## src/rtl/qgate_pkg.sv

```systemverilog
// Shared encodings and constants for the single-qubit gate engine.
package qgate_pkg;

    localparam logic [2:0] SEL_I      = 3'd0;
    localparam logic [2:0] SEL_X      = 3'd1;
    localparam logic [2:0] SEL_Z      = 3'd2;
    localparam logic [2:0] SEL_H      = 3'd3;
    localparam logic [2:0] SEL_CUSTOM = 3'd4;

    typedef enum logic [2:0] {
        ST_IDLE = 3'd0,
        ST_MU0  = 3'd1,
        ST_MU1  = 3'd2,
        ST_MD0  = 3'd3,
        ST_MD1  = 3'd4,
        ST_FIN  = 3'd5
    } qgate_state_e;

    localparam logic [63:0] INV_SQRT2_Q62 = 64'h2D41_3CCC_FE77_9921;

    // 1/sqrt(2) rounded half-up from Q62 down to 'frac' fraction bits (frac <= 61).
    function automatic logic [63:0] inv_sqrt2_q(input int frac);
        logic [64:0] t;
        t = {1'b0, INV_SQRT2_Q62} + (65'(1) << (61 - frac));
        return 64'(t >> (62 - frac));
    endfunction

endpackage

```

## src/rtl/qgate_mac.sv

```systemverilog
// Shared multiplier and accumulator with round-half-up rescale to WIDTH bits.
// QGATE_SAT_EN defined: out-of-range results clamp; otherwise they wrap.
module qgate_mac
    import qgate_pkg::*;
#(
    parameter int WIDTH = 32,
    parameter int FRAC  = 30
) (
    input  logic                    clk,
    input  logic                    lowrst,
    input  logic                    acc_clr,
    input  logic                    acc_add,
    input  logic signed [WIDTH-1:0] mul_a,
    input  logic signed [WIDTH-1:0] mul_b,
    output logic signed [WIDTH-1:0] res,
    output logic                    ovf
);

    localparam int PW = 2 * WIDTH;
    localparam int AW = 2 * WIDTH + 1;
    localparam int SW = 2 * WIDTH + 2;
    localparam logic signed [SW-1:0] RND_C = ((SW)'(1) << FRAC) >> 1;
    localparam logic signed [WIDTH-1:0] MAX_V = {1'b0, {(WIDTH-1){1'b1}}};
    localparam logic signed [WIDTH-1:0] MIN_V = {1'b1, {(WIDTH-1){1'b0}}};

    logic signed [PW-1:0] prod;
    logic signed [AW-1:0] prod_ext;
    logic signed [AW-1:0] acc_q, acc_d;
    logic signed [SW-1:0] rnd;
    logic signed [SW-1:0] shifted;

    assign prod     = $signed({{WIDTH{mul_a[WIDTH-1]}}, mul_a}) * $signed({{WIDTH{mul_b[WIDTH-1]}}, mul_b});
    assign prod_ext = {prod[PW-1], prod};

    always_comb begin
        acc_d = acc_q;
        if (acc_clr) begin
            acc_d = prod_ext;
        end else if (acc_add) begin
            acc_d = acc_q + prod_ext;
        end
    end

    always_ff @(posedge clk) begin
        if (!lowrst) begin
            acc_q <= '0;
        end else begin
            acc_q <= acc_d;
        end
    end

    // Extra top bit keeps the rounding add from ever overflowing.
    assign rnd     = {acc_q[AW-1], acc_q} + RND_C;
    assign shifted = rnd >>> FRAC;
    assign ovf     = (shifted[SW-1:WIDTH-1] != {(SW-WIDTH+1){shifted[WIDTH-1]}});

    always_comb begin
        res = shifted[WIDTH-1:0];
`ifdef QGATE_SAT_EN
        if (ovf) begin
            res = shifted[SW-1] ? MIN_V : MAX_V;
        end
`endif
    end

endmodule

```

## src/rtl/qgate_unit.sv

```systemverilog
// Single-qubit real 2x2 gate engine, fixed 5-cycle latency, go/running/done handshake.
// Overflow handling selected by QGATE_SAT_EN (clamp) vs default (wrap), inside qgate_mac.
//
// state | meaning
// IDLE  | waiting for gate_go
// MU0   | acc = m00*up
// MU1   | acc += m01*down
// MD0   | capture up result, acc = m10*up
// MD1   | acc += m11*down
// FIN   | publish outputs, pulse done; may accept the next go
module qgate_unit
    import qgate_pkg::*;
#(
    parameter int WIDTH = 32,
    parameter int FRAC  = 30
) (
    input  logic                    clk,
    input  logic                    lowrst,
    input  logic                    gate_go,
    input  logic [2:0]              gate_sel,
    input  logic signed [WIDTH-1:0] gate_up,
    input  logic signed [WIDTH-1:0] gate_down,
    input  logic [4*WIDTH-1:0]      gate_coef,
    output logic signed [WIDTH-1:0] gate_upout,
    output logic signed [WIDTH-1:0] gate_downout,
    output logic                    gate_running,
    output logic                    gate_done,
    output logic                    gate_ovf,
    output logic                    gate_err
);

    localparam logic [63:0] C64 = inv_sqrt2_q(FRAC);
    localparam logic signed [WIDTH-1:0] C_H   = WIDTH'(C64);
    localparam logic signed [WIDTH-1:0] C_ONE = (WIDTH)'(1) << FRAC;

    qgate_state_e state_q, state_d;
    logic signed [WIDTH-1:0] up_q, up_d, dn_q, dn_d;
    logic signed [WIDTH-1:0] m00_q, m00_d, m01_q, m01_d, m10_q, m10_d, m11_q, m11_d;
    logic                    sel_err_q, sel_err_d;
    logic signed [WIDTH-1:0] upres_q, upres_d;
    logic                    upovf_q, upovf_d;
    logic signed [WIDTH-1:0] upout_q, upout_d, downout_q, downout_d;
    logic                    running_q, running_d, done_q, done_d;
    logic                    ovf_q, ovf_d, err_q, err_d;

    logic                    accept;
    logic                    acc_clr, acc_add;
    logic signed [WIDTH-1:0] mul_a, mul_b;
    logic signed [WIDTH-1:0] mac_res;
    logic                    mac_ovf;

    qgate_mac #(.WIDTH(WIDTH), .FRAC(FRAC)) u_mac (
        .clk     (clk),
        .lowrst  (lowrst),
        .acc_clr (acc_clr),
        .acc_add (acc_add),
        .mul_a   (mul_a),
        .mul_b   (mul_b),
        .res     (mac_res),
        .ovf     (mac_ovf)
    );

    always_comb begin
        state_d   = state_q;
        up_d      = up_q;
        dn_d      = dn_q;
        m00_d     = m00_q;
        m01_d     = m01_q;
        m10_d     = m10_q;
        m11_d     = m11_q;
        sel_err_d = sel_err_q;
        upres_d   = upres_q;
        upovf_d   = upovf_q;
        upout_d   = upout_q;
        downout_d = downout_q;
        running_d = running_q;
        done_d    = 1'b0;
        ovf_d     = ovf_q;
        err_d     = err_q;
        accept    = 1'b0;
        acc_clr   = 1'b0;
        acc_add   = 1'b0;
        mul_a     = m00_q;
        mul_b     = up_q;

        case (state_q)
            ST_IDLE: accept = gate_go;
            ST_MU0: begin
                acc_clr = 1'b1;
                state_d = ST_MU1;
            end
            ST_MU1: begin
                mul_a   = m01_q;
                mul_b   = dn_q;
                acc_add = 1'b1;
                state_d = ST_MD0;
            end
            ST_MD0: begin
                mul_a   = m10_q;
                acc_clr = 1'b1;
                upres_d = mac_res;
                upovf_d = mac_ovf;
                state_d = ST_MD1;
            end
            ST_MD1: begin
                mul_a   = m11_q;
                mul_b   = dn_q;
                acc_add = 1'b1;
                state_d = ST_FIN;
            end
            ST_FIN: begin
                upout_d   = upres_q;
                downout_d = mac_res;
                ovf_d     = upovf_q | mac_ovf;
                err_d     = sel_err_q;
                done_d    = 1'b1;
                running_d = 1'b0;
                state_d   = ST_IDLE;
                // Taking go here gives one op every 5 cycles back to back.
                accept    = gate_go;
            end
            default: state_d = ST_IDLE;
        endcase

        if (accept) begin
            up_d      = gate_up;
            dn_d      = gate_down;
            sel_err_d = (gate_sel > SEL_CUSTOM);
            running_d = 1'b1;
            state_d   = ST_MU0;
            case (gate_sel)
                SEL_X: begin
                    m00_d = '0;    m01_d = C_ONE; m10_d = C_ONE; m11_d = '0;
                end
                SEL_Z: begin
                    m00_d = C_ONE; m01_d = '0;    m10_d = '0;    m11_d = -C_ONE;
                end
                SEL_H: begin
                    m00_d = C_H;   m01_d = C_H;   m10_d = C_H;   m11_d = -C_H;
                end
                SEL_CUSTOM: begin
                    m00_d = gate_coef[4*WIDTH-1:3*WIDTH];
                    m01_d = gate_coef[3*WIDTH-1:2*WIDTH];
                    m10_d = gate_coef[2*WIDTH-1:WIDTH];
                    m11_d = gate_coef[WIDTH-1:0];
                end
                default: begin
                    m00_d = C_ONE; m01_d = '0;    m10_d = '0;    m11_d = C_ONE;
                end
            endcase
        end
    end

    always_ff @(posedge clk) begin
        if (!lowrst) begin
            state_q   <= ST_IDLE;
            up_q      <= '0;
            dn_q      <= '0;
            m00_q     <= '0;
            m01_q     <= '0;
            m10_q     <= '0;
            m11_q     <= '0;
            sel_err_q <= 1'b0;
            upres_q   <= '0;
            upovf_q   <= 1'b0;
            upout_q   <= '0;
            downout_q <= '0;
            running_q <= 1'b0;
            done_q    <= 1'b0;
            ovf_q     <= 1'b0;
            err_q     <= 1'b0;
        end else begin
            state_q   <= state_d;
            up_q      <= up_d;
            dn_q      <= dn_d;
            m00_q     <= m00_d;
            m01_q     <= m01_d;
            m10_q     <= m10_d;
            m11_q     <= m11_d;
            sel_err_q <= sel_err_d;
            upres_q   <= upres_d;
            upovf_q   <= upovf_d;
            upout_q   <= upout_d;
            downout_q <= downout_d;
            running_q <= running_d;
            done_q    <= done_d;
            ovf_q     <= ovf_d;
            err_q     <= err_d;
        end
    end

    assign gate_upout   = upout_q;
    assign gate_downout = downout_q;
    assign gate_running = running_q;
    assign gate_done    = done_q;
    assign gate_ovf     = ovf_q;
    assign gate_err     = err_q;

endmodule
```

## config.mk

```make
export PLATFORM = ihp-sg13g2
export DESIGN_NAME = qgate_unit
export DESIGN_NICKNAME = d
export VERILOG_FILES = /design/src/rtl/qgate_pkg.sv /design/src/rtl/qgate_mac.sv /design/src/rtl/qgate_unit.sv
export SDC_FILE = /design/constraint.sdc
export NUM_CORES = 2
export LEC_CHECK = 0
export BUFFER_PORTS_ARGS = -buffer_cell sg13g2_buf_2
export CAP_MARGIN = 30
export CORE_MARGIN = 24
export CORE_UTILIZATION = 40
export DETAILED_ROUTE_END_ITERATION = 16
export PLACE_DENSITY = 0.63
export SETUP_SLACK_MARGIN = 0.15
export SYNTH_ARGS = -nofsm -noshare
export SYNTH_HDL_FRONTEND = slang
export SYNTH_SLANG_ARGS = --single-unit
```

## constraint.sdc

```tcl
create_clock -name clk -period 8.2 [get_ports clk]
set_input_delay 0.82 -clock clk [delete_from_list [all_inputs] [get_ports clk]]
set_output_delay 0.82 -clock clk [all_outputs]
set_load 0.02 [all_outputs]
```

==> impl_metrics.yaml <==
drt:
  post_drt_wl_per_cell_um: 23.92
  postRouteAntennaNets: 0
  vias: 90120
  viasPerCell: 5.743
  totalWireLength_mm: 375.4
  dr.pass1.iters: 7
  drc: 0
  drt_iter0_drc: 5311
clock_tree:
  numClockSinks: 362
  cts_made_buffers: 55
  h-tree-depth: 3
  clkTransAtPathRegs_ns: 0.03
  cts-root-buf: "buf_16"
  cts_tree: "done"
  clkLatencyLatePin_ns: 0.33
  clock_path_buffers: 3
critical_path:
  cp.arrival_ns: 10.00
  cp-start-kind: "register"
  worst-endpoint-required_ns: 8.39
  cpMaxStageDelayCell: "dfrbpq_2"
  cp_slowest_stage_delay_ns: 0.22
  crit_path_start: "state_q[2]"
  cp_common_cell: "buf_1"
  rr_endpoint: "u_mac.acc_q[38]"
  regToRegSetupSlack_ns: -1.60
  crit_path_end: "u_mac.acc_q[38]"
  r2r_cells: 97
  path_class: "register to register"
  path_max_fanout: 7
  timing.rr.start: "state_q[2]"
  end_kind: "register"
sta:
  skew_ns: 0.02127
  setup_tns_ns: -19.11
  rsz0062_at_grt: "true"
  fin_crit_ns: 9.802
  worstMarginPinSlew_ns: 0.5690
  setup_viol_count_final: 21
  relSlewSlack_pct: 77.31
  hold_viol: 0
  drv_fanout: 0
  worst_slack_ns: -1.602
  timing.fmax_ghz: 0.1020
  finalMaxSlewViolations: 0
  period_share_pct: 119.5
placed_design:
  place.gp.congestion: 0.5608
  hpwl_mm: 317.4
  placed_cell_area_sq_mm: 0.1594
  pre_cts_ws_ns: -0.7533
  portBuffers: 265
power_and_ir_drop:
  p_total_w: 0.01332
  p_per_area_mw_per_mm2: 80.25
  ir_worst_vdd_v: 0.009592
  power_leakage_nw: 11930
logic_synthesis:
  ys_types: 43
  yosysWarnings: 1
  synth.cell_area_sq_mm: 0.1399
  synth-seq-cells: 362
  ys.flop_type: "dfrbpq_1"
  netlist_instances: 12420
  syn_area_per_cell_sq_um: 11.26
  ys_seq_area_share_pct: 12.67
floorplan:
  die-area_sq_mm: 0.4090
  die_w_um: 639.5
  start_util_pct: 40.39
  core_sq_mm: 0.3465
  die_h_um: 639.5
  num_tap_cells: 0
  num_rows: 155
  boundaryPins: 266
hold_path:
  holdCritPathClass: "register to register"
grt:
  antenna_found_initial: 2
  grt_max_degree: 9
  grt_util_all_layers_pct: 11.35
  grt-ovfl-total: 0
  grt_pass1_wl_mm: 560.9
  grt_pass1_vias: 86090
final_layout:
  layout.area.seq_sq_mm: 0.01774
  multi_input_area_sq_mm: 0.1034
  drive_gt1_share_pct: 7.846
  final_util_pct: 47.91
  fillCellCount: 22110
  syn_to_final_growth_pct: 18.61
  final_area_sq_mm: 0.1660
  finalNetCount: 15890
run_status:
  run_status: "complete, but fails checks"
  violations: "negative setup slack"
flow_run:
  maxCapViolations: 0
-- flip-flops by register name, indices dropped and copies added (netlist names) --
| register | cells |
|---|---|
| upovf_q | 1 |
| gate_downout | 32 |
| dn_q | 32 |
| sel_err_q | 1 |
| gate_upout | 32 |
| u_mac.acc_q | 65 |
| up_q | 32 |
| gate_err | 1 |
| gate_ovf | 1 |
| m00_q | 32 |
| upres_q | 32 |
| gate_done | 1 |
| m01_q | 32 |
| state_q | 3 |
| m11_q | 32 |
| m10_q | 32 |
| gate_running | 1 |
-- worst min path at each step --
stage | depth (start not counted) | end | slack [ns] | startpoint
6_report | 2 | m00_q[12] | 0.28 | m00_q[12]
5_1_grt | 2 | m01_q[30] | 0.30 | m01_q[30]
4_1_cts | 2 | m00_q[12] | 0.28 | m00_q[12]
3_5_place_dp | 2 | m00_q[12] | 0.28 | m00_q[12]
3_3_place_gp | 2 | m11_q[20] | 0.27 | m11_q[20]
2_1_floorplan | 2 | m10_q[0] | 0.26 | m10_q[0]
-- cells by family (layout without fill, tap and decap cells) --
logic type	after synthesis	count (layout)	synth area share, %
and+or+nand+nor	4635	4635	27.45
AOI/OAI and AO/OA	3180	3180	22.96
xor gates and xnor gates	2097	2097	21.75
buffers and inverters	2043	4947	13.78
DFF	362	362	12.67
muxes	106	106	1.374
other	1	364	0.005187
-- where the power goes --
part / switching, W / internal, W
clock network: 0.000581 / 0.00101
logic: 0.00504 / 0.00402
registers: 0.0000857 / 0.00257
total: 0.00571 / 0.00760
-- layout by cell type (no fill, tap or decap), types with 381 or more instances in the layout --
master,Yosys,layout
buf_2,299,724
o21ai_1,1161,1161
inv_1,382,381
a21oi_1,973,933
nor2_1,1233,1223
nand2_1,1697,1683
a22oi_1,495,495
xnor2_1,1637,1637
buf_1,936,3499
xor2_1,460,460
-- worst max-delay path, delay by kind of cell (launching register included) --
kind / cells / cell delay [ns]
muxes: 3 / 0.50
xor gates and xnor gates: 4 / 0.54
AOI/OAI and AO/OA: 21 / 2.56
DFF: 1 / 0.22
buffers and inverters: 59 / 4.89
and+or+nand+nor: 10 / 0.95
-- synth_stat cells, types with 2 or more instances --
cell type | count | share of area, %
inv_2 | 14 | 0.073
or3_1 | 84 | 0.76
a21oi_2 | 24 | 0.25
nor3_1 | 134 | 0.87
a221oi_1 | 198 | 2.1
buf_4 | 248 | 2.6
a21oi_1 | 973 | 6.3
a21o_1 | 328 | 3.0
or4_1 | 21 | 0.22
nor2_2 | 13 | 0.10
nand2_1 | 1697 | 8.8
nand3_1 | 278 | 1.8
nor2_1 | 1233 | 6.4
nand2b_1 | 221 | 1.4
nand2_2 | 11 | 0.086
dfrbpq_1 | 362 | 13
nor2b_2 | 2 | 0.018
o21ai_1 | 1161 | 7.5
and2_1 | 258 | 1.7
nor4_2 | 9 | 0.14
or2_2 | 3 | 0.023
buf_1 | 936 | 4.9
buf_16 | 7 | 0.23
nand2b_2 | 2 | 0.021
and3_1 | 93 | 0.84
nand3b_1 | 73 | 0.66
xnor2_1 | 1637 | 17
inv_1 | 382 | 1.5
and4_1 | 23 | 0.24
mux2_1 | 106 | 1.4
dlygate4sd2_1 | 3 | 0.031
buf_8 | 154 | 2.6
nand4_1 | 118 | 0.92
nor2b_1 | 126 | 0.82
xor2_1 | 460 | 4.8
nor4_1 | 38 | 0.30
or2_1 | 188 | 1.2
buf_2 | 299 | 1.9
nor3_2 | 9 | 0.11
a22oi_1 | 495 | 3.8
-- routing by layer --
layer	vias to the layer above	part of all wire, %	routed length [um]	GRT usage (%)
Metal1	47280	-	-	-
Metal2	39800	44	165300	23.90
Metal3	2924	49	185100	21.11
Metal4	117	5.8	21620	0.3708
Metal5	-	0.88	3286	0.1858
-- timing repair --
item,in CTS,in global routing
resized for setup,73,167
endpoints found under the hold margin,0,0
hold buffers,0,0
setup buffers,284,123
pin swaps,155,201
setup endpoints to repair,13,24
-- metrics by stage --
| stage | instances | hold WS, ns |
|---|---|---|
| global route | 15690 | 0.2993 |
| floorplan | 12790 | 0.2614 |
| finish | 15690 | 0.2812 |
| detailed placement | 15220 | 0.2768 |
| CTS | 15570 | 0.2836 |
| global placement | 15220 | 0.2749 |
-- area by class of cell --
| type | count | area share [%] |
|---|---|---|
| tie cells | 362 | 1.583 |
| clock inverters | 2 | 0.01093 |
| repair buffers | 4492 | 22.57 |
| clock buffers | 57 | 1.558 |
| diodes | 2 | 0.006559 |
| inverters | 396 | 1.315 |
| multi-input cells | 10020 | 62.27 |
| flip-flops and latches | 362 | 10.69 |
Note: power is estimated with default switching activity, not from simulation.
